`config.mk`:
```
export PLATFORM = asap7
export DESIGN_NAME = alu_muldiv
export DESIGN_NICKNAME = d
export VERILOG_FILES = /design/src/rtl/alu_muldiv.sv
export SDC_FILE = /design/constraint.sdc
export NUM_CORES = 1
export LEC_CHECK = 0
export BUFFER_PORTS_ARGS = -buffer_cell BUFx4_ASAP7_75t_R
export CELL_PAD_IN_SITES_DETAIL_PLACEMENT = 1
export CELL_PAD_IN_SITES_GLOBAL_PLACEMENT = 1
export CORE_MARGIN = 3
export CORE_UTILIZATION = 41
export CORNER = TC
export DETAILED_ROUTE_END_ITERATION = 16
export PLACE_DENSITY = 0.81
export SLEW_MARGIN = 20
export SYNTH_ARGS = -nofsm -noshare
export SYNTH_HDL_FRONTEND = slang
export SYNTH_SLANG_ARGS = --single-unit
```
`constraint.sdc`:
```
# times in ps, capacitances in fF
create_clock -name clk -period 1250 [get_ports clk]
set_clock_uncertainty 15 [all_clocks]
set_input_delay 125 -clock clk [delete_from_list [all_inputs] [get_ports clk]]
set_output_delay 125 -clock clk [all_outputs]
set_load 3 [all_outputs]
```
`src/rtl/alu_muldiv.sv`:
```
// Multi-cycle MIPS execute-stage ALU: single-cycle shift/arith/logic/compare ops plus an
// iterative signed/unsigned multiply and restoring divide that update internal HI/LO registers.
module alu_muldiv #(
  parameter int WIDTH = 32,
  parameter int OP_W  = 5
) (
  input  logic             clk,
  input  logic             rst_n,
  input  logic             i_valid,
  input  logic [OP_W-1:0]  i_opcode,
  input  logic [WIDTH-1:0] i_a,
  input  logic [WIDTH-1:0] i_b,
  output logic             o_ready,
  output logic             o_valid,
  output logic [WIDTH-1:0] o_result,
  output logic             o_zero,
  output logic             o_neg,
  output logic             o_overflow,
  output logic             o_div_by_zero,
  output logic [WIDTH-1:0] o_hi,
  output logic [WIDTH-1:0] o_lo
);

  localparam int SHW = $clog2(WIDTH);

  localparam logic [1:0] S_IDLE = 2'd0;
  localparam logic [1:0] S_ITER = 2'd1;
  localparam logic [1:0] S_SIGN = 2'd2;

  localparam logic [OP_W-1:0] OP_SLL   = OP_W'(0);
  localparam logic [OP_W-1:0] OP_SRL   = OP_W'(1);
  localparam logic [OP_W-1:0] OP_SRA   = OP_W'(2);
  localparam logic [OP_W-1:0] OP_ADD   = OP_W'(3);
  localparam logic [OP_W-1:0] OP_SUB   = OP_W'(4);
  localparam logic [OP_W-1:0] OP_AND   = OP_W'(5);
  localparam logic [OP_W-1:0] OP_OR    = OP_W'(6);
  localparam logic [OP_W-1:0] OP_XOR   = OP_W'(7);
  localparam logic [OP_W-1:0] OP_NOR   = OP_W'(8);
  localparam logic [OP_W-1:0] OP_SLT   = OP_W'(9);
  localparam logic [OP_W-1:0] OP_SLTU  = OP_W'(10);
  localparam logic [OP_W-1:0] OP_MULT  = OP_W'(11);
  localparam logic [OP_W-1:0] OP_MULTU = OP_W'(12);
  localparam logic [OP_W-1:0] OP_DIV   = OP_W'(13);
  localparam logic [OP_W-1:0] OP_DIVU  = OP_W'(14);
  localparam logic [OP_W-1:0] OP_MFHI  = OP_W'(15);
  localparam logic [OP_W-1:0] OP_MFLO  = OP_W'(16);

  logic [1:0]       state_r;
  logic [SHW-1:0]   cnt_r;
  logic [WIDTH:0]   acc_r;
  logic [WIDTH-1:0] q_r;
  logic [WIDTH-1:0] m_r;
  logic             is_div_r;
  logic             neg_q_r;
  logic             neg_rem_r;
  logic [WIDTH-1:0] hi_r;
  logic [WIDTH-1:0] lo_r;
  logic [WIDTH-1:0] result_r;
  logic             valid_r;
  logic             zero_r;
  logic             neg_r;
  logic             ovf_r;
  logic             dbz_r;

  logic [SHW-1:0]   shamt_s;
  logic [WIDTH-1:0] sum_s;
  logic [WIDTH-1:0] diff_s;
  logic [WIDTH-1:0] sc_res_s;
  logic             sc_zero_s;
  logic             sc_neg_s;
  logic             sc_ovf_s;

  // Single-cycle datapath: result and flags for the opcode presented this cycle
  always_comb begin
    shamt_s   = i_a[SHW-1:0];
    sum_s     = i_a + i_b;
    diff_s    = i_a - i_b;
    sc_res_s  = {WIDTH{1'b0}};
    sc_zero_s = 1'b0;
    sc_neg_s  = 1'b0;
    sc_ovf_s  = 1'b0;
    case (i_opcode)
      OP_SLL:  sc_res_s = i_b << shamt_s;
      OP_SRL:  sc_res_s = i_b >> shamt_s;
      OP_SRA:  sc_res_s = $unsigned($signed(i_b) >>> shamt_s);
      OP_ADD: begin
        sc_res_s = sum_s;
        sc_ovf_s = (i_a[WIDTH-1] == i_b[WIDTH-1]) && (sum_s[WIDTH-1] != i_a[WIDTH-1]);
      end
      OP_SUB: begin
        sc_res_s  = diff_s;
        sc_zero_s = (i_a == i_b);
        sc_neg_s  = diff_s[WIDTH-1];
        sc_ovf_s  = (i_a[WIDTH-1] != i_b[WIDTH-1]) && (diff_s[WIDTH-1] != i_a[WIDTH-1]);
      end
      OP_AND:  sc_res_s = i_a & i_b;
      OP_OR:   sc_res_s = i_a | i_b;
      OP_XOR:  sc_res_s = i_a ^ i_b;
      OP_NOR:  sc_res_s = ~(i_a | i_b);
      OP_SLT:  sc_res_s = ($signed(i_a) < $signed(i_b)) ? {{(WIDTH-1){1'b0}}, 1'b1} : {WIDTH{1'b0}};
      OP_SLTU: sc_res_s = (i_a < i_b) ? {{(WIDTH-1){1'b0}}, 1'b1} : {WIDTH{1'b0}};
      OP_MFHI: sc_res_s = hi_r;
      OP_MFLO: sc_res_s = lo_r;
      default: sc_res_s = {WIDTH{1'b0}};
    endcase
  end

  logic             is_mul_op_s;
  logic             is_div_op_s;
  logic             a_neg_s;
  logic             b_neg_s;
  logic [WIDTH-1:0] a_mag_s;
  logic [WIDTH-1:0] b_mag_s;

  // Operand magnitudes and sign bookkeeping captured when a mul/div starts
  always_comb begin
    is_mul_op_s = (i_opcode == OP_MULT) || (i_opcode == OP_MULTU);
    is_div_op_s = (i_opcode == OP_DIV) || (i_opcode == OP_DIVU);
    a_neg_s = ((i_opcode == OP_MULT) || (i_opcode == OP_DIV)) && i_a[WIDTH-1];
    b_neg_s = ((i_opcode == OP_MULT) || (i_opcode == OP_DIV)) && i_b[WIDTH-1];
    if (a_neg_s) begin
      a_mag_s = {WIDTH{1'b0}} - i_a;
    end else begin
      a_mag_s = i_a;
    end
    if (b_neg_s) begin
      b_mag_s = {WIDTH{1'b0}} - i_b;
    end else begin
      b_mag_s = i_b;
    end
  end

  logic [WIDTH:0]     mul_sum_s;
  logic [WIDTH:0]     div_shift_s;
  logic [WIDTH:0]     div_trial_s;
  logic [WIDTH:0]     acc_nx_s;
  logic [WIDTH-1:0]   q_nx_s;
  logic [2*WIDTH-1:0] prod_s;
  logic [2*WIDTH-1:0] prod_fix_s;
  logic [WIDTH-1:0]   quo_fix_s;
  logic [WIDTH-1:0]   rem_fix_s;
  logic [WIDTH-1:0]   hi_nx_s;
  logic [WIDTH-1:0]   lo_nx_s;

  // One iteration step (shift-add multiply / restoring divide) and the final sign fix-up
  always_comb begin
    mul_sum_s   = acc_r + (q_r[0] ? {1'b0, m_r} : {(WIDTH+1){1'b0}});
    div_shift_s = {acc_r[WIDTH-1:0], q_r[WIDTH-1]};
    div_trial_s = div_shift_s - {1'b0, m_r};
    if (is_div_r) begin
      if (!div_trial_s[WIDTH]) begin
        acc_nx_s = div_trial_s;
        q_nx_s   = {q_r[WIDTH-2:0], 1'b1};
      end else begin
        acc_nx_s = div_shift_s;
        q_nx_s   = {q_r[WIDTH-2:0], 1'b0};
      end
    end else begin
      acc_nx_s = {1'b0, mul_sum_s[WIDTH:1]};
      q_nx_s   = {mul_sum_s[0], q_r[WIDTH-1:1]};
    end
    prod_s     = {acc_r[WIDTH-1:0], q_r};
    prod_fix_s = neg_q_r ? ({(2*WIDTH){1'b0}} - prod_s) : prod_s;
    quo_fix_s  = neg_q_r ? ({WIDTH{1'b0}} - q_r) : q_r;
    rem_fix_s  = neg_rem_r ? ({WIDTH{1'b0}} - acc_r[WIDTH-1:0]) : acc_r[WIDTH-1:0];
    if (is_div_r) begin
      hi_nx_s = rem_fix_s;
      lo_nx_s = quo_fix_s;
    end else begin
      hi_nx_s = prod_fix_s[2*WIDTH-1:WIDTH];
      lo_nx_s = prod_fix_s[WIDTH-1:0];
    end
  end

  // Control FSM, iterative unit state, HI/LO and registered outputs
  always_ff @(posedge clk or negedge rst_n) begin
    if (!rst_n) begin
      state_r   <= S_IDLE;
      cnt_r     <= {SHW{1'b0}};
      acc_r     <= {(WIDTH+1){1'b0}};
      q_r       <= {WIDTH{1'b0}};
      m_r       <= {WIDTH{1'b0}};
      is_div_r  <= 1'b0;
      neg_q_r   <= 1'b0;
      neg_rem_r <= 1'b0;
      hi_r      <= {WIDTH{1'b0}};
      lo_r      <= {WIDTH{1'b0}};
      result_r  <= {WIDTH{1'b0}};
      valid_r   <= 1'b0;
      zero_r    <= 1'b0;
      neg_r     <= 1'b0;
      ovf_r     <= 1'b0;
      dbz_r     <= 1'b0;
    end else begin
      valid_r <= 1'b0;
      zero_r  <= 1'b0;
      neg_r   <= 1'b0;
      ovf_r   <= 1'b0;
      dbz_r   <= 1'b0;
      case (state_r)
        S_IDLE: begin
          if (i_valid) begin
            if (is_div_op_s && (i_b == {WIDTH{1'b0}})) begin
              result_r <= {WIDTH{1'b0}};
              valid_r  <= 1'b1;
              dbz_r    <= 1'b1;
            end else if (is_mul_op_s || is_div_op_s) begin
              state_r   <= S_ITER;
              cnt_r     <= {SHW{1'b1}};
              acc_r     <= {(WIDTH+1){1'b0}};
              q_r       <= a_mag_s;
              m_r       <= b_mag_s;
              is_div_r  <= is_div_op_s;
              neg_q_r   <= a_neg_s ^ b_neg_s;
              neg_rem_r <= a_neg_s;
            end else begin
              result_r <= sc_res_s;
              valid_r  <= 1'b1;
              zero_r   <= sc_zero_s;
              neg_r    <= sc_neg_s;
              ovf_r    <= sc_ovf_s;
            end
          end
        end
        S_ITER: begin
          acc_r <= acc_nx_s;
          q_r   <= q_nx_s;
          if (cnt_r == {SHW{1'b0}}) begin
            state_r <= S_SIGN;
          end else begin
            cnt_r <= cnt_r - {{(SHW-1){1'b0}}, 1'b1};
          end
        end
        S_SIGN: begin
          hi_r     <= hi_nx_s;
          lo_r     <= lo_nx_s;
          result_r <= lo_nx_s;
          valid_r  <= 1'b1;
          state_r  <= S_IDLE;
        end
        default: state_r <= S_IDLE;
      endcase
    end
  end

  assign o_ready       = (state_r == S_IDLE);
  assign o_valid       = valid_r;
  assign o_result      = result_r;
  assign o_zero        = zero_r;
  assign o_neg         = neg_r;
  assign o_overflow    = ovf_r;
  assign o_div_by_zero = dbz_r;
  assign o_hi          = hi_r;
  assign o_lo          = lo_r;

endmodule

```
After elaboration in Yosys (flattened, before gate mapping)

Cells that the tools add are included.

Flip-flop bits (word level): 208
Logic and storage cells: 145
Output and inout port bits: 102
Input port bits: 72

Shifts and indexed selects: 3
Magnitude comparators: 2
Reductions and logical operators: 20
Equality and inequality tests: 29
Multiplexer cells: 59
Add/sub/neg operators: 10
Bitwise gates (word level): 6

Operators by type and width:

| kind                  | number |
|---|---|
| $mux 32               | 14 |
| $pmux 32 s13          | 1 |
| $mux 33               | 5 |
| $pmux 32 s2           | 2 |
| $sub 1x32->32 const A | 4 |
| $pmux 33 s2           | 1 |
| $lt 32x32->1          | 2 |
| $mux 64               | 1 |
| $sub 1x64->64 const A | 1 |
| $eq 5x4->1 const B    | 8 |
| $add 33x32->33        | 1 |
| $sub 33x32->33        | 1 |
| $add 32x32->32        | 1 |
| $and 32x32->32        | 1 |
| $eq 32x32->1          | 1 |
| $logic_not 32->1      | 1 |
| $not 32->32           | 1 |
| $or 32x32->32         | 1 |
| $shl 32x5->32         | 1 |
| $shr 32x5->32         | 1 |
| $sshr 32x5->32        | 1 |
| $sub 32x32->32        | 1 |
| $xor 32x32->32        | 1 |
| $mux 1                | 23 |
| other kinds (27)      | 54 |

Logic depth before layout (Yosys ltp)

Gate-level depths: netlist of the first run.

Word-level depth: 8
Depth in mapped cells: 18
Mapped depth without buffers: 16

Worst setup path before layout of the first run

Ideal clock, no wire load.

Path type: reg-to-reg
Start point: reg q_r[0]
End point: reg acc_r[31]
Stages on the path, launching flop included: 19
Setup time: 21.4 ps
Path buffers: 6
Period minus slack after synthesis: 668.5 ps
Required time: 1,213.6 ps
Setup slack: 581.5 ps
Arrival time: 632.1 ps
Path through: DFFASRHQNx1 -> BUFx2 -> BUFx2 -> BUFx2 -> BUFx2 -> BUFx2 -> BUFx2 -> OR3x1 -> FAx1 -> INVx1 -> AO21x1 -> OA33x2 -> AND3x1 -> OA211x2 -> OA31x2 -> OA21x2 -> OA211x2 -> XNOR2x2 -> AO221x1

Longest elaborated chain between the ends: 4

RTL lines:

| item                     | RTL line | source |
|---|---|---|
| start: declaration       | 51       | `logic [WIDTH-1:0] q_r;` |
| start signal: assignment | 181      | `q_r <= {WIDTH{1'b0}};` |
| start signal: assignment | 211      | `q_r <= a_mag_s;` |
| start signal: assignment | 227      | `q_r <= q_nx_s;` |
| $mux 32                  | 147      | `mul_sum_s = acc_r + (q_r[0] ? {1'b0, m_r} : {(WIDTH+1){1'b0}});` |
| $add 33x32->33           | 147      |  |
| $mux 33                  | 150      | `if (is_div_r) begin` |
| $pmux 33 s2              | 200      | `case (state_r)` |
| end signal: assignment   | 180      | `acc_r <= {(WIDTH+1){1'b0}};` |
| end signal: assignment   | 210      | `acc_r <= {(WIDTH+1){1'b0}};` |
| end signal: assignment   | 226      | `acc_r <= acc_nx_s;` |
| end: declaration         | 50       | `logic [WIDTH:0] acc_r;` |

Every way passes these cells.
A chain may end at the register's enable or synchronous reset.

Worst setup path in the final report of the first run

Start point: in i_a[3]
End point: reg result_r[0] (netlist: o_result[0])

Longest elaborated chain between the ends: 7
Elaborated cells between the ends (all ways): 12
Classes of those cells: 2 x order compare; 3 x shift; 7 x mux

RTL lines:

| item                                   | RTL line | source |
|---|---|---|
| start: declaration                     | 11       | `input logic [WIDTH-1:0] i_a,` |
| $lt 32x32->1, on equally long branches | 101, 100 |  |
| $mux 1, on equally long branches       | 101, 100 |  |
| $pmux 32 s13 *                         | 82       | `case (i_opcode)` |
| $mux 32 *                              | 207      | `end else if (is_mul_op_s \|\| is_div_op_s) begin` |
| $mux 32 *                              | 203      | `if (is_div_op_s && (i_b == {WIDTH{1'b0}})) begin` |
| $mux 32 *                              | 202      | `if (i_valid) begin` |
| $pmux 32 s2 *                          | 200      |  |
| end signal: assignment                 | 204      | `result_r <= {WIDTH{1'b0}};` |
| end signal: assignment                 | 217      | `result_r <= sc_res_s;` |
| end signal: assignment                 | 237      | `result_r <= lo_nx_s;` |
| end: declaration                       | 58       | `logic [WIDTH-1:0] result_r;` |

Mark *: on every way between the ends. The rest lies on a longest branch, timed or not. The select of a mux whose other input is x is not followed.

==> report_table.html, run 1 <==
<table>
<tr><th>Metric</th><th>Value</th></tr>
<tr><th colspan="2">Yosys</th></tr>
<tr><td>Post-synthesis average cell area</td><td>0.1155 um2</td></tr>
<tr><td>Flops &amp; latches, synth</td><td>208</td></tr>
<tr><td>Cell taking the most area after synthesis</td><td>DFFASRHQNx1_ASAP7_75t_R</td></tr>
<tr><td>Register area share after synthesis</td><td>0.1734</td></tr>
<tr><td>Unique cell type count in the Yosys netlist</td><td>46</td></tr>
<tr><td>Area of the mapped netlist</td><td>454.7 um2</td></tr>
<tr><td>Count of synthesis-stage warnings from yosys</td><td>1</td></tr>
<tr><td>Share of Yosys cell area claimed by the top area cell type</td><td>0.1734</td></tr>
<tr><td>Top cells by area in the synthesized netlist</td><td>DFFASRHQNx1_ASAP7_75t_R 17%, XNOR2x2_ASAP7_75t_R 9.5%, AO21x1_ASAP7_75t_R 7.7%, OA21x2_ASAP7_75t_R 6.5%, OA211x2_ASAP7_75t_R 6.3%</td></tr>
<tr><td>Dominant register cell in the synthesized netlist</td><td>DFFASRHQNx1_ASAP7_75t_R</td></tr>
<tr><td>Share of async-settable or async-resettable flops after synthesis</td><td>1.000</td></tr>
<tr><td>Synth Instances</td><td>3936</td></tr>
<tr><th colspan="2">Cells and area</th></tr>
<tr><td>Proportion of layout cells with a drive suffix above 1</td><td>0.4268</td></tr>
<tr><td>ANT cells</td><td>0</td></tr>
<tr><td>Area added between synthesis and finish</td><td>4.464%</td></tr>
<tr><td>Post-layout net count</td><td>4104</td></tr>
<tr><td>Filler cell count in the final layout</td><td>7332</td></tr>
<tr><th colspan="2">Setup path</th></tr>
<tr><td>Worst Path Max Fanout</td><td>85</td></tr>
<tr><td>Data arrival at the endpoint of the critical path</td><td>770 ps</td></tr>
<tr><td>Worst setup SP type</td><td>input port</td></tr>
<tr><td>Required time worst endpoint</td><td>1300 ps</td></tr>
<tr><td>Capturing element type of the critical path</td><td>flop</td></tr>
<tr><td>Register-to-register setup slack</td><td>610 ps</td></tr>
<tr><td>Class of the most critical setup path</td><td>input port to flop</td></tr>
<tr><td>Worst Reg2Reg Path Length in Cells</td><td>10</td></tr>
<tr><td>Reg2Reg Capture Point</td><td>acc_r[26]$_DFFE_PN0P_</td></tr>
<tr><td>FF-to-FF Start</td><td>acc_r[15]$_DFFE_PN0P_</td></tr>
<tr><th colspan="2">Detailed routing</th></tr>
<tr><td>Post-DR vias/cell</td><td>9.587</td></tr>
<tr><td>Routed length per placed instance</td><td>4.075 um</td></tr>
<tr><td>Total DRC errors in the routed layout</td><td>0</td></tr>
<tr><td>First-pass detailed-route iteration total</td><td>4</td></tr>
<tr><td>Iteration-0 DRC Markers</td><td>1340</td></tr>
<tr><td>Antenna violation net count after detailed routing</td><td>0</td></tr>
<tr><td>Total vias in the final route</td><td>41620</td></tr>
<tr><td>DRT Wirelength</td><td>17690 um</td></tr>
<tr><th colspan="2">STA</th></tr>
<tr><td>Post-layout minimum cycle time</td><td>719.9 ps</td></tr>
<tr><td>Max-slew violations</td><td>0</td></tr>
<tr><td>Maximum achievable frequency</td><td>1389 MHz</td></tr>
<tr><td>Setup repair after global routing missed its margin</td><td>no</td></tr>
<tr><td>Final cycle utilization of the critical path</td><td>0.5759</td></tr>
<tr><td>Final setup vio count</td><td>0</td></tr>
<tr><td>Worst-Margin Slew</td><td>248.1 ps</td></tr>
<tr><td>Final worst hold slack</td><td>21.39 ps</td></tr>
<tr><td>Final hold violation count</td><td>0</td></tr>
<tr><td>Headroom to the max-slew limit</td><td>0.2246</td></tr>
<tr><td>Sum of negative setup slack</td><td>0 ps</td></tr>
<tr><th colspan="2">Placed design</th></tr>
<tr><td>Hpwl dp</td><td>13880 um</td></tr>
<tr><td>Port bufs</td><td>173</td></tr>
<tr><td>Gp weighted congestion</td><td>0.7469</td></tr>
<tr><th colspan="2">Power and ir drop</th></tr>
<tr><td>Power Density</td><td>4676 nW/um2</td></tr>
<tr><td>Static leakage</td><td>0.3826 uW</td></tr>
<tr><td>Maximum vdd drop</td><td>1.972 mV</td></tr>
<tr><th colspan="2">Worst hold path</th></tr>
<tr><td>Hold WC Path Type</td><td>input port to async pin</td></tr>
<tr><th colspan="2">Run status</th></tr>
<tr><td>Run status</td><td>complete, no violations</td></tr>
<tr><th colspan="2">Clock tree</th></tr>
<tr><td>Root cell of the clock tree</td><td>BUFx8_ASAP7_75t_R</td></tr>
<tr><td>Maximum level of the CTS H-tree</td><td>1</td></tr>
<tr><td>Maximum clock insertion buffer count</td><td>3</td></tr>
<tr><td>Total clock buffers created by CTS</td><td>15</td></tr>
<tr><td>Clock tree from TritonCTS</td><td>built</td></tr>
<tr><td>Clock latency reported for the late side of the worst-skew pair</td><td>90 ps</td></tr>
<tr><td>Clock-pin slew on the worst setup and hold paths</td><td>17 ps</td></tr>
<tr><td>Clock tree sinks</td><td>208</td></tr>
<tr><td>Count of cells resized by post-cts repair</td><td>0</td></tr>
<tr><td>Number of hold-repair buffers added at the cts stage</td><td>0</td></tr>
<tr><td>Number of buffers added for setup after CTS</td><td>0</td></tr>
<tr><th colspan="2">Global route</th></tr>
<tr><td>All-Layer GR Usage</td><td>0.1299</td></tr>
<tr><td>Wire length of the first global-routing pass</td><td>24080 um</td></tr>
<tr><td>Vias in the first global route</td><td>34700</td></tr>
<tr><td>Pin count of the biggest net entering global routing</td><td>87</td></tr>
<tr><td>Grt total ovfl</td><td>0</td></tr>
<tr><th colspan="2">Floorplan</th></tr>
<tr><td>Die outline area</td><td>1545 um2</td></tr>
<tr><td>Number of standard-cell rows in the floorplan</td><td>122</td></tr>
<tr><td>Die Width</td><td>39.30 um</td></tr>
<tr><td>Placeable core region</td><td>1096 um2</td></tr>
<tr><td>Starting Density</td><td>0.4150</td></tr>
<tr><td>Die boundary height</td><td>39.30 um</td></tr>
<tr><td>Number of ports placed on the die boundary</td><td>174</td></tr>
<tr><th colspan="2">Run</th></tr>
<tr><td>MaxCap Viol Count</td><td>0</td></tr>
</table>
metrics by stage:
step | setup slack [ps] | instance area (um2) | power, uW | util | std cells
6_report | 530.1 | 475.0 | 2221 | 0.4335 | 4341
2_1_floorplan | 581.5 | 463.7 | 1768 | - | 4143
4_1_cts | 573.8 | 474.5 | 2199 | 0.4331 | 4340
3_5_place_dp | 477.4 | 468.4 | 2022 | 0.4275 | 4314
3_3_place_gp | 481.9 | 468.4 | 2005 | 0.4275 | 4314
5_1_grt | 536.9 | 475.0 | 2278 | 0.4335 | 4341
synth_stat cells (42+ instances only):
master	number
DFFASRHQNx1_ASAP7_75t_R	208
OR3x1_ASAP7_75t_R	181
AND2x2_ASAP7_75t_R	309
OA21x2_ASAP7_75t_R	288
AOI21x1_ASAP7_75t_R	85
MAJx2_ASAP7_75t_R	70
NOR2x1_ASAP7_75t_R	131
INVx1_ASAP7_75t_R	306
OR2x2_ASAP7_75t_R	133
OA22x2_ASAP7_75t_R	42
AO21x1_ASAP7_75t_R	398
NAND2x1_ASAP7_75t_R	253
OA211x2_ASAP7_75t_R	244
AND3x1_ASAP7_75t_R	125
AND4x1_ASAP7_75t_R	68
OAI21x1_ASAP7_75t_R	86
XNOR2x2_ASAP7_75t_R	269
BUFx2_ASAP7_75t_R	329
XOR2x2_ASAP7_75t_R	57
AO221x1_ASAP7_75t_R	51
worst max path at each step:
| stage | from | end | slack [ps] | depth (start not counted) |
|---|---|---|---|---|
| finish | i_a[3] | o_result[0]$_DFFE_PN0P_ | 530 | 17 |
| global route | i_a[3] | o_result[0]$_DFFE_PN0P_ | 537 | 17 |
| CTS | i_a[3] | o_result[0]$_DFFE_PN0P_ | 574 | 17 |
| detailed placement | i_a[3] | o_result[0]$_DFFE_PN0P_ | 477 | 17 |
| global placement | i_a[3] | o_result[0]$_DFFE_PN0P_ | 482 | 17 |
| floorplan | q_r[0]$_DFFE_PN0P_ | acc_r[31]$_DFFE_PN0P_ | 582 | 18 |
registers in the layout (all words and copies together) (netlist names):
| register | count |
|---|---|
| acc_r | 33 |
| m_r | 32 |
| o_hi | 32 |
| o_lo | 32 |
| o_result | 32 |
| q_r | 32 |
| cnt_r | 5 |
| state_r | 2 |
| is_div_r | 1 |
| neg_q_r | 1 |
| neg_rem_r | 1 |
| o_div_by_zero | 1 |
| o_neg | 1 |
| o_overflow | 1 |
| o_valid | 1 |
| o_zero | 1 |
worst max-delay path, cell delays in order:
cell	delay (ps)
BUFx4_ASAP7_75t_R	47
INVx1_ASAP7_75t_R	31
BUFx3_ASAP7_75t_R	57
AND3x1_ASAP7_75t_R	38
AO21x1_ASAP7_75t_R	29
OA31x2_ASAP7_75t_R	45
OA211x2_ASAP7_75t_R	43
OA21x2_ASAP7_75t_R	29
AND2x2_ASAP7_75t_R	22
FAx1_ASAP7_75t_R	18
OA21x2_ASAP7_75t_R	36
OR4x1_ASAP7_75t_R	37
OA21x2_ASAP7_75t_R	18
OA211x2_ASAP7_75t_R	37
OA211x2_ASAP7_75t_R	38
OA211x2_ASAP7_75t_R	39
OAI21x1_ASAP7_75t_R	12
report_power, final:
group | internal (uW) | switching (uW)
Combinational | 816 | 751
Clock | 90.6 | 86.4
Sequential | 295 | 181
Total | 1200 | 1020
cell families after synthesis:
family	count (synthesis)	synth area share
compound gates	1389	0.3484
simple gates	1289	0.2555
buf+inv	646	0.08427
xor+xnor	327	0.1154
flops	208	0.1734
fa+ha+maj	76	0.02290
other cells	1	0.00009620
cells in the final DEF (no fill, tap or decap), drive strengths merged, types with 22 or more instances in the layout:
| cell | netlist | final |
|---|---|---|
| XNOR2 | 270 | 270 |
| NOR2 | 131 | 131 |
| AO221 | 51 | 51 |
| AO32 | 29 | 29 |
| AND4 | 68 | 68 |
| MAJ | 70 | 70 |
| OR2 | 133 | 133 |
| OA22 | 42 | 42 |
| INV | 308 | 313 |
| OAI21 | 86 | 86 |
| OA21 | 288 | 288 |
| AOI21 | 85 | 85 |
| AND5 | 28 | 28 |
| AO22 | 25 | 25 |
| OR4 | 39 | 39 |
| AOI211 | 22 | 22 |
| AND3 | 125 | 125 |
| XOR2 | 57 | 57 |
| AO21 | 398 | 398 |
| AND2 | 309 | 309 |
| TIEHI | 1 | 208 |
| NAND2 | 253 | 253 |
| DFFASRHQN | 208 | 208 |
| BUF | 338 | 224 |
| OA211 | 244 | 244 |
| OR3 | 181 | 181 |
per-layer routing:
metal	wire length, um	vias to the layer above	GRT usage
M5	986	22	0.04063
M3	8224	3913	0.2587
M1	-	13950	-
M6	20	0	0
M7	0	-	0
M2	5431	23230	0.2742
M4	3025	499	0.05976
area by class of cell:
type / count / area [um2] / share of cell area
tie cells: 208 / 9.098 / 0.01915
inverters: 308 / 13.54 / 0.02852
clock buffers: 20 / 5.205 / 0.01096
clock inverters: 6 / 0.9477 / 0.001995
flip-flops and latches: 208 / 78.85 / 0.1660
well taps: 306 / 8.923 / 0.01879
multi-input cells: 3081 / 337.5 / 0.7105
repair buffers: 204 / 20.94 / 0.04408
Note: power is estimated with default switching activity, not from simulation.
==> run 2: changes to the inputs <==
==> constraint.sdc (replaced) <==
# times in ps, capacitances in fF
create_clock -name clk -period 750 [get_ports clk]
set_clock_uncertainty 15 [all_clocks]
set_input_delay 75 -clock clk [delete_from_list [all_inputs] [get_ports clk]]
set_output_delay 75 -clock clk [all_outputs]
set_load 3 [all_outputs]
==> report_table.html, run 2 (synthesis gave the netlist of run 1 again) <==
<table>
<tr><th>Metric</th><th>Value</th></tr>
<tr><th colspan="2">Power and ir drop</th></tr>
<tr><td>Maximum vdd drop</td><td>3.193 mV (+62%)</td></tr>
<tr><td>Static leakage</td><td>0.3871 uW (+1.2%)</td></tr>
<tr><td>Switching Fraction</td><td>0.4599 (+0.001225)</td></tr>
<tr><td>Internal Power</td><td>2003 uW (+67%)</td></tr>
<tr><td>Net switching component of the power</td><td>1706 uW (+67%)</td></tr>
<tr><td>Power Density</td><td>7757 nW/um2 (+66%)</td></tr>
<tr><td>Combinational cell fraction of total power</td><td>0.717 (+0.011)</td></tr>
<tr><td>Clock network power share</td><td>0.076 (-0.004)</td></tr>
<tr><td>Sequential share of power</td><td>0.207 (-0.008)</td></tr>
<tr><th colspan="2">Clock tree</th></tr>
<tr><td>Root cell of the clock tree</td><td>BUFx8_ASAP7_75t_R</td></tr>
<tr><td>Clock tree from TritonCTS</td><td>built</td></tr>
<tr><td>Total clock buffers created by CTS</td><td>15 (unchanged)</td></tr>
<tr><td>Maximum level of the CTS H-tree</td><td>1 (unchanged)</td></tr>
<tr><td>Clock latency reported for the late side of the worst-skew pair</td><td>88 ps (-2 ps)</td></tr>
<tr><td>Maximum clock insertion buffer count</td><td>3 (unchanged)</td></tr>
<tr><td>Clock tree sinks</td><td>208 (unchanged)</td></tr>
<tr><td>Clock-pin slew on the worst setup and hold paths</td><td>17 ps (about the same)</td></tr>
<tr><td>Count of cells resized by post-cts repair</td><td>0 (unchanged)</td></tr>
<tr><th colspan="2">Detailed routing</th></tr>
<tr><td>Post-DR vias/cell</td><td>9.600 (+0.13%)</td></tr>
<tr><td>Routed length per placed instance</td><td>4.081 um (+0.17%)</td></tr>
<tr><td>Iteration-0 DRC Markers</td><td>1217 (-9.2%)</td></tr>
<tr><td>DRT Wirelength</td><td>17840 um (+0.86%)</td></tr>
<tr><td>Total DRC errors in the routed layout</td><td>0 (unchanged)</td></tr>
<tr><td>Wire length on M2</td><td>5508 um (+1.4%)</td></tr>
<tr><td>Routed wire length on M3</td><td>8386 um (+2.0%)</td></tr>
<tr><td>Total vias in the final route</td><td>41960 (+0.82%)</td></tr>
<tr><td>First-pass detailed-route iteration total</td><td>5 (+1)</td></tr>
<tr><td>Antenna violation net count after detailed routing</td><td>0 (unchanged)</td></tr>
<tr><td>M4 WL</td><td>2947 um (-2.6%)</td></tr>
<tr><th colspan="2">STA</th></tr>
<tr><td>Worst-Margin Slew</td><td>262.7 ps (+14.61 ps)</td></tr>
<tr><td>Setup repair after global routing missed its margin</td><td>no</td></tr>
<tr><td>Headroom to the max-slew limit</td><td>0.1789 (-0.04567)</td></tr>
<tr><td>Final setup vio count</td><td>0 (unchanged)</td></tr>
<tr><td>Maximum achievable frequency</td><td>1626 MHz</td></tr>
<tr><td>Sum of negative setup slack</td><td>0 ps (unchanged)</td></tr>
<tr><td>Final hold violation count</td><td>0 (unchanged)</td></tr>
<tr><td>Max-slew violations</td><td>0 (unchanged)</td></tr>
<tr><td>Post-layout minimum cycle time</td><td>615.0 ps</td></tr>
<tr><td>Final cycle utilization of the critical path</td><td>0.8200</td></tr>
<tr><th colspan="2">Cells and area</th></tr>
<tr><td>Proportion of layout cells with a drive suffix above 1</td><td>0.4310 (+0.004231)</td></tr>
<tr><td>Fin util</td><td>0.4364 (+0.002915)</td></tr>
<tr><td>Most used cells in the layout excluding fill and tap cells</td><td>398 x AO21x1_ASAP7_75t_R, 309 x AND2x2_ASAP7_75t_R, 304 x INVx1_ASAP7_75t_R, 288 x OA21x2_ASAP7_75t_R, 269 x XNOR2x2_ASAP7_75t_R</td></tr>
<tr><td>ANT cells</td><td>0 (unchanged)</td></tr>
<tr><td>Top register by number of flip-flops</td><td>acc_r</td></tr>
<tr><td>Area added between synthesis and finish</td><td>5.166%</td></tr>
<tr><td>Flip-flop count of the largest register, all copies and words added</td><td>33 (unchanged)</td></tr>
<tr><td>Leading cell type in the layout, fill and taps excluded</td><td>AO21x1_ASAP7_75t_R</td></tr>
<tr><td>Post-layout net count</td><td>4138 (+0.83%)</td></tr>
<tr><th colspan="2">Global route</th></tr>
<tr><td>All-Layer GR Usage</td><td>0.1308 (+0.0009458)</td></tr>
<tr><td>Vias in the first global route</td><td>35350 (+1.9%)</td></tr>
<tr><td>Pin count of the biggest net entering global routing</td><td>140 (+61%)</td></tr>
<tr><td>Grt total ovfl</td><td>0 (unchanged)</td></tr>
<tr><td>Wire length of the first global-routing pass</td><td>24360 um (+1.2%)</td></tr>
<tr><th colspan="2">Worst hold path</th></tr>
<tr><td>Hold WC Path Type</td><td>input port to async pin</td></tr>
<tr><th colspan="2">Placed design</th></tr>
<tr><td>Hpwl dp</td><td>14190 um (+2.2%)</td></tr>
<tr><td>Gp weighted congestion</td><td>0.7351 (-1.6%)</td></tr>
<tr><td>Port bufs</td><td>173 (unchanged)</td></tr>
<tr><th colspan="2">Floorplan</th></tr>
<tr><td>Placeable core region</td><td>1096 um2 (unchanged)</td></tr>
<tr><td>Die Width</td><td>39.30 um (unchanged)</td></tr>
<tr><td>Number of standard-cell rows in the floorplan</td><td>122 (unchanged)</td></tr>
<tr><td>Starting Density</td><td>0.4150 (unchanged)</td></tr>
<tr><td>Die boundary height</td><td>39.30 um (unchanged)</td></tr>
<tr><td>Die outline area</td><td>1545 um2 (unchanged)</td></tr>
<tr><td>Number of ports placed on the die boundary</td><td>174 (unchanged)</td></tr>
<tr><th colspan="2">Run status</th></tr>
<tr><td>Run status</td><td>complete, no violations</td></tr>
<tr><th colspan="2">Setup path</th></tr>
<tr><td>Capturing element type of the critical path</td><td>flop</td></tr>
<tr><td>Worst setup SP type</td><td>flop</td></tr>
<tr><td>Required time worst endpoint</td><td>815 ps (-486 ps)</td></tr>
<tr><td>Class of the most critical setup path</td><td>flop to flop</td></tr>
<tr><td>Reg2Reg Capture Point</td><td>acc_r[26]$_DFFE_PN0P_</td></tr>
<tr><td>Worst Reg2Reg Path Length in Cells</td><td>10 (unchanged)</td></tr>
<tr><td>Register-to-register setup slack</td><td>135 ps (-475 ps)</td></tr>
<tr><td>FF-to-FF Start</td><td>m_r[26]$_DFFE_PN0P_</td></tr>
<tr><td>Crit path capture</td><td>acc_r[26]$_DFFE_PN0P_</td></tr>
<tr><td>Data arrival at the endpoint of the critical path</td><td>680 ps (-91 ps)</td></tr>
<tr><td>Worst Path Max Fanout</td><td>32 (-62%)</td></tr>
<tr><td>First element of the critical path</td><td>m_r[26]$_DFFE_PN0P_</td></tr>
<tr><th colspan="2">Run</th></tr>
<tr><td>MaxCap Viol Count</td><td>0 (unchanged)</td></tr>
</table>
-- run 2: power groups by stage --
| stage | clock [uW] | sequential, uW | combinational [uW] |
|---|---|---|---|
| floorplan | 0 | 597 | 2350 |
| global route | 288 | 776 | 2740 |
| global placement | 0 | 766 | 2600 |
| finish | 281 | 768 | 2660 |
| detailed placement | 0 | 768 | 2620 |
| CTS | 278 | 762 | 2630 |
-- run 2: critical path, cell delays in order (launching register included) --
cell and delay [ps]:
DFFASRHQNx1_ASAP7_75t_R 128, XNOR2x2_ASAP7_75t_R 58, AND4x1_ASAP7_75t_R 29, AND2x2_ASAP7_75t_R 29
OA211x2_ASAP7_75t_R 36, OR4x1_ASAP7_75t_R 33, AO21x1_ASAP7_75t_R 33, XNOR2x2_ASAP7_75t_R 84
AND4x1_ASAP7_75t_R 63, XNOR2x2_ASAP7_75t_R 39, AO222x2_ASAP7_75t_R 41
-- run 2: metal layers --
metal / GRT usage / share of wire / up-vias
M7: 0 / 0 / -
M6: 0.003882 / 0.0045 / 0
M3: 0.2615 / 0.47 / 3970
M4: 0.05338 / 0.17 / 468
M1: - / - / 14020
M5: 0.03884 / 0.051 / 30
M2: 0.2808 / 0.31 / 23470
-- run 2: worst min-delay path by stage --
stage	from	endpoint	slack (ps)	cells past startpoint
2_1_floorplan	rst_n	acc_r[0]$_DFFE_PN0P_	39	0
3_3_place_gp	cnt_r[4]$_DFFE_PN0P_	cnt_r[4]$_DFFE_PN0P_	41	1
3_5_place_dp	cnt_r[4]$_DFFE_PN0P_	cnt_r[4]$_DFFE_PN0P_	42	1
4_1_cts	rst_n	q_r[12]$_DFFE_PN0P_	2	2
5_1_grt	rst_n	q_r[10]$_DFFE_PN0P_	8	3
6_report	rst_n	q_r[10]$_DFFE_PN0P_	7	3
-- run 2: per-stage QoR --
stage | hold slack (ps) | power, uW | instance area, um2 | worst slack [ps] | cells
floorplan | 38.84 | 2946 | 463.7 | 81.54 | 4143
finish | 7.171 | 3709 | 478.2 | 135.0 | 4371
global route | 7.587 | 3800 | 478.2 | 122.9 | 4371
global placement | 40.91 | 3362 | 471.6 | 81.82 | 4346
detailed placement | 42.08 | 3391 | 471.6 | 77.47 | 4346
CTS | 1.635 | 3669 | 477.7 | 144.7 | 4369
-- run 2: final cells by class --
class                      count  area [um2]
tap                          306       8.923
multi-input combinational   3081       337.5
sequential                   208       78.85
fill                        7298       617.6
inverter                     308       13.54
timing repair buffer         238       24.29
clock inverter                 5       1.210
clock buffer                  17       4.782
tie                          208       9.098
-- run 2: repair_timing --
action	in CTS	in global routing
setup buffers	0	0
hold buffers	1	1
hold endpoints to repair	23	18
==> run 3: changes to the inputs <==
--- a/config.mk
+++ b/config.mk
@@ -5,6 +5,7 @@
 export SDC_FILE = /design/constraint.sdc
 export NUM_CORES = 1
 export LEC_CHECK = 0
+export ABC_AREA = 1
 export BUFFER_PORTS_ARGS = -buffer_cell BUFx4_ASAP7_75t_R
 export CELL_PAD_IN_SITES_DETAIL_PLACEMENT = 1
 export CELL_PAD_IN_SITES_GLOBAL_PLACEMENT = 1
==> constraint.sdc (replaced) <==
# times in ps, capacitances in fF
create_clock -name clk -period 605 [get_ports clk]
set_clock_uncertainty 15 [all_clocks]
set_input_delay 60.5 -clock clk [delete_from_list [all_inputs] [get_ports clk]]
set_output_delay 60.5 -clock clk [all_outputs]
set_load 3 [all_outputs]
==> report_table.html, run 3 <==
<table>
<tr><th>Metric</th><th>Value</th></tr>
<tr><th colspan="2">Run status</th></tr>
<tr><td>Run status</td><td>complete, no violations</td></tr>
<tr><th colspan="2">Floorplan</th></tr>
<tr><td>Die boundary height</td><td>40.46 um (+2.9%)</td></tr>
<tr><td>Die Width</td><td>40.46 um (+2.9%)</td></tr>
<tr><td>Die outline area</td><td>1637 um2 (+6.0%)</td></tr>
<tr><td>Starting Density</td><td>0.4161 (+0.001104)</td></tr>
<tr><td>Number of standard-cell rows in the floorplan</td><td>126 (+3.3%)</td></tr>
<tr><td>Placeable core region</td><td>1170 um2 (+6.8%)</td></tr>
<tr><td>Number of ports placed on the die boundary</td><td>174 (unchanged)</td></tr>
<tr><th colspan="2">Cells and area</th></tr>
<tr><td>Area added between synthesis and finish</td><td>6.534%</td></tr>
<tr><td>Filler cell count in the final layout</td><td>8209 (+12%)</td></tr>
<tr><td>Leading cell type in the layout, fill and taps excluded</td><td>INVx1_ASAP7_75t_R</td></tr>
<tr><td>Fin util</td><td>0.4432 (+0.006852)</td></tr>
<tr><td>Top register by number of flip-flops</td><td>acc_r</td></tr>
<tr><td>Proportion of layout cells with a drive suffix above 1</td><td>0.1899 (-0.2411)</td></tr>
<tr><td>Post-layout net count</td><td>4834 (+17%)</td></tr>
<tr><td>ANT cells</td><td>0 (unchanged)</td></tr>
<tr><td>Flip-flop count of the largest register, all copies and words added</td><td>33 (unchanged)</td></tr>
<tr><td>Most used cells in the layout excluding fill and tap cells</td><td>571 x INVx1_ASAP7_75t_R, 554 x NOR2x1_ASAP7_75t_R, 544 x NAND2x1_ASAP7_75t_R, 469 x OAI21x1_ASAP7_75t_R, 444 x AOI21x1_ASAP7_75t_R</td></tr>
<tr><th colspan="2">Yosys</th></tr>
<tr><td>Share of Yosys cell area claimed by the top area cell type</td><td>0.1619 (-0.01147)</td></tr>
<tr><td>Count of synthesis-stage warnings from yosys</td><td>1 (unchanged)</td></tr>
<tr><td>Synth Instances</td><td>4519 (+15%)</td></tr>
<tr><td>Cell with the most instances after synthesis</td><td>INVx1_ASAP7_75t_R</td></tr>
<tr><td>Top cells by area in the synthesized netlist</td><td>DFFASRHQNx1_ASAP7_75t_R 16%, OAI21x1_ASAP7_75t_R 11%, AOI21x1_ASAP7_75t_R 11%, NOR2x1_ASAP7_75t_R 10%, NAND2x1_ASAP7_75t_R 9.8%</td></tr>
<tr><td>Cell taking the most area after synthesis</td><td>DFFASRHQNx1_ASAP7_75t_R</td></tr>
<tr><td>Area of the mapped netlist</td><td>486.9 um2 (+7.1%)</td></tr>
<tr><td>Unique cell type count in the Yosys netlist</td><td>43 (-6.5%)</td></tr>
<tr><td>Commonest cells post-synth</td><td>576 x INVx1_ASAP7_75t_R, 554 x NOR2x1_ASAP7_75t_R, 544 x NAND2x1_ASAP7_75t_R, 469 x OAI21x1_ASAP7_75t_R, 444 x AOI21x1_ASAP7_75t_R</td></tr>
<tr><td>Dominant register cell in the synthesized netlist</td><td>DFFASRHQNx1_ASAP7_75t_R</td></tr>
<tr><td>Post-synthesis average cell area</td><td>0.1077 um2 (-6.7%)</td></tr>
<tr><td>Share of async-settable or async-resettable flops after synthesis</td><td>1.000 (unchanged)</td></tr>
<tr><td>Flops &amp; latches, synth</td><td>208 (unchanged)</td></tr>
<tr><td>Register area share after synthesis</td><td>0.1619 (-0.01147)</td></tr>
<tr><th colspan="2">Clock tree</th></tr>
<tr><td>Maximum level of the CTS H-tree</td><td>1 (unchanged)</td></tr>
<tr><td>Root cell of the clock tree</td><td>BUFx8_ASAP7_75t_R</td></tr>
<tr><td>Clock latency reported for the late side of the worst-skew pair</td><td>92 ps (+4 ps)</td></tr>
<tr><td>Clock tree from TritonCTS</td><td>built</td></tr>
<tr><td>Total clock buffers created by CTS</td><td>15 (unchanged)</td></tr>
<tr><td>Clock-pin slew on the worst setup and hold paths</td><td>19 ps (+2 ps)</td></tr>
<tr><td>Clock tree sinks</td><td>208 (unchanged)</td></tr>
<tr><td>Maximum clock insertion buffer count</td><td>3 (unchanged)</td></tr>
<tr><td>Count of cells resized by post-cts repair</td><td>0 (unchanged)</td></tr>
<tr><th colspan="2">Setup path</th></tr>
<tr><td>Reg2Reg Capture Point</td><td>acc_r[5]$_DFFE_PN0P_</td></tr>
<tr><td>Required time worst endpoint</td><td>669 ps (-145 ps)</td></tr>
<tr><td>Worst Path Max Fanout</td><td>29 (-9.4%)</td></tr>
<tr><td>First element of the critical path</td><td>q_r[31]$_DFFE_PN0P_</td></tr>
<tr><td>Crit path capture</td><td>acc_r[5]$_DFFE_PN0P_</td></tr>
<tr><td>Worst setup SP type</td><td>flop</td></tr>
<tr><td>Class of the most critical setup path</td><td>flop to flop</td></tr>
<tr><td>Capturing element type of the critical path</td><td>flop</td></tr>
<tr><td>FF-to-FF Start</td><td>q_r[31]$_DFFE_PN0P_</td></tr>
<tr><td>Register-to-register setup slack</td><td>42 ps (-93 ps)</td></tr>
<tr><td>Worst Reg2Reg Path Length in Cells</td><td>14 (+4)</td></tr>
<tr><td>Data arrival at the endpoint of the critical path</td><td>627 ps (-52 ps)</td></tr>
<tr><th colspan="2">STA</th></tr>
<tr><td>Final setup vio count</td><td>0 (unchanged)</td></tr>
<tr><td>Headroom to the max-slew limit</td><td>0.2220 (+0.04306)</td></tr>
<tr><td>Post-layout minimum cycle time</td><td>563.3 ps (-51.69 ps)</td></tr>
<tr><td>Sum of negative setup slack</td><td>0 ps (unchanged)</td></tr>
<tr><td>Worst-Margin Slew</td><td>249.0 ps (-13.78 ps)</td></tr>
<tr><td>Max-slew violations</td><td>0 (unchanged)</td></tr>
<tr><td>Setup repair after global routing missed its margin</td><td>no</td></tr>
<tr><td>Final cycle utilization of the critical path</td><td>0.9311 (+0.1111)</td></tr>
<tr><td>Final hold violation count</td><td>0 (unchanged)</td></tr>
<tr><td>Maximum achievable frequency</td><td>1775 MHz (+9.2%)</td></tr>
<tr><th colspan="2">Detailed routing</th></tr>
<tr><td>DRT Wirelength</td><td>18830 um (+5.5%)</td></tr>
<tr><td>First-pass detailed-route iteration total</td><td>4 (-1)</td></tr>
<tr><td>M4 WL</td><td>3400 um (+15%)</td></tr>
<tr><td>Total DRC errors in the routed layout</td><td>0 (unchanged)</td></tr>
<tr><td>Iteration-0 DRC Markers</td><td>836 (-31%)</td></tr>
<tr><td>Antenna violation net count after detailed routing</td><td>0 (unchanged)</td></tr>
<tr><td>Total vias in the final route</td><td>44130 (+5.2%)</td></tr>
<tr><td>Routed length per placed instance</td><td>3.705 um (-9.2%)</td></tr>
<tr><td>Wire length on M2</td><td>6006 um (+9.0%)</td></tr>
<tr><td>Post-DR vias/cell</td><td>8.686 (-9.5%)</td></tr>
<tr><td>Routed wire length on M3</td><td>8564 um (+2.1%)</td></tr>
<tr><th colspan="2">Placed design</th></tr>
<tr><td>Gp weighted congestion</td><td>0.7218 (-1.8%)</td></tr>
<tr><td>Hpwl dp</td><td>15660 um (+10%)</td></tr>
<tr><td>Port bufs</td><td>173 (unchanged)</td></tr>
<tr><th colspan="2">Power and ir drop</th></tr>
<tr><td>Power Density</td><td>9342 nW/um2 (+20%)</td></tr>
<tr><td>Static leakage</td><td>0.3982 uW (+2.9%)</td></tr>
<tr><td>Maximum vdd drop</td><td>4.504 mV (+41%)</td></tr>
<tr><th colspan="2">Global route</th></tr>
<tr><td>Grt total ovfl</td><td>0 (unchanged)</td></tr>
<tr><td>Vias in the first global route</td><td>37980 (+7.4%)</td></tr>
<tr><td>Pin count of the biggest net entering global routing</td><td>79 (-44%)</td></tr>
<tr><td>Wire length of the first global-routing pass</td><td>25920 um (+6.4%)</td></tr>
<tr><td>All-Layer GR Usage</td><td>0.1327 (+0.001819)</td></tr>
<tr><th colspan="2">Run</th></tr>
<tr><td>MaxCap Viol Count</td><td>0 (unchanged)</td></tr>
<tr><th colspan="2">Worst hold path</th></tr>
<tr><td>Hold WC Path Type</td><td>input port to async pin</td></tr>
</table>
-- run 3: cell types whose count changed in the layout (fill, tap and decap cells not counted), sizes merged, moves of 122 or more --
cell,delta
OA211,-242
NOR2,+424
OAI21,+383
XNOR2,-210
AOI21,+359
NAND2,+291
OR2,-122
INV,+274
OA21,-139
-- run 3: cell type report --
type / instances / area [um2] / area share
clock buffer: 20 / 5.045 / 0.009726
multi-input combinational: 3480 / 363.2 / 0.7002
clock inverter: 6 / 1.079 / 0.002080
inverter: 580 / 25.57 / 0.04930
sequential: 208 / 78.85 / 0.1520
tap: 316 / 9.215 / 0.01776
tie: 208 / 9.098 / 0.01754
timing repair buffer: 263 / 26.64 / 0.05135
-- run 3: routing by layer --
| layer | part of all wire | global-route usage |
|---|---|---|
| M2 | 0.32 | 0.2901 |
| M3 | 0.45 | 0.2573 |
| M4 | 0.18 | 0.06622 |
| M5 | 0.042 | 0.03213 |
| M6 | 0.0029 | 0.001844 |
| M7 | 0.00032 | 0.0003402 |
-- run 3: what timing repair did --
item / in CTS / in global routing
setup buffers: 0 / 0
hold endpoints to repair: 43 / 0
hold buffers: 11 / 0
-- run 3: how the worst min path moves through the flow --
stage	start	end	slack (ps)	cells past startpoint
global route	i_b[20]	m_r[20]$_DFFE_PN0P_	3	3
global placement	o_lo[4]$_DFFE_PN0P_	o_lo[4]$_DFFE_PN0P_	42	1
floorplan	rst_n	acc_r[0]$_DFFE_PN0P_	24	0
detailed placement	o_lo[4]$_DFFE_PN0P_	o_lo[4]$_DFFE_PN0P_	42	1
finish	rst_n	m_r[8]$_DFFE_PN0P_	4	4
CTS	i_b[20]	m_r[20]$_DFFE_PN0P_	0.07	3
-- run 3: kinds of logic (layout without fill, tap and decap cells) --
| logic type | after synthesis | count (layout) | synth area share |
|---|---|---|---|
| and+or+nand+nor | 1695 | 1695 | 0.3215 |
| AOI/OAI and AO/OA | 1601 | 1601 | 0.3634 |
| buffers and inverters | 830 | 869 | 0.09199 |
| DFF | 208 | 208 | 0.1619 |
| xor gates and xnor gates | 177 | 177 | 0.05830 |
| adders and majority gates | 7 | 7 | 0.002785 |
| other | 1 | 208 | 0.00008984 |
-- run 3: critical path, cell delays in order (launching register included) --
cell and delay [ps]:
DFFASRHQNx1_ASAP7_75t_R 83, INVx1_ASAP7_75t_R 42, NOR2x1_ASAP7_75t_R 23, FAx1_ASAP7_75t_R 37, INVx1_ASAP7_75t_R 29, AOI22x1_ASAP7_75t_R 21, AOI21x1_ASAP7_75t_R 22, NOR2x1_ASAP7_75t_R 21
OAI21x1_ASAP7_75t_R 16, AOI21x1_ASAP7_75t_R 18, NOR2x1_ASAP7_75t_R 19, XOR2x2_ASAP7_75t_R 95, NOR2x1_ASAP7_75t_R 37, OAI21x1_ASAP7_75t_R 23, OAI21x1_ASAP7_75t_R 13
-- run 3: through the flow --
step	area, um2	hold slack, ps	instances	power, uW	worst slack, ps
2_1_floorplan	495.9	24.34	4726	3823	90.24
3_3_place_gp	511.5	41.64	5043	4384	61.02
3_5_place_dp	511.5	42.37	5043	4427	57.61
4_1_cts	518.4	0.06795	5080	4787	68.89
5_1_grt	518.7	2.965	5081	4979	33.24
6_report	518.7	4.107	5081	4846	41.67
-- run 3: report_power, final --
| group | internal (uW) | switching (uW) |
|---|---|---|
| clock network | 180 | 179 |
| registers | 605 | 235 |
| logic | 1410 | 2230 |
| total | 2200 | 2650 |
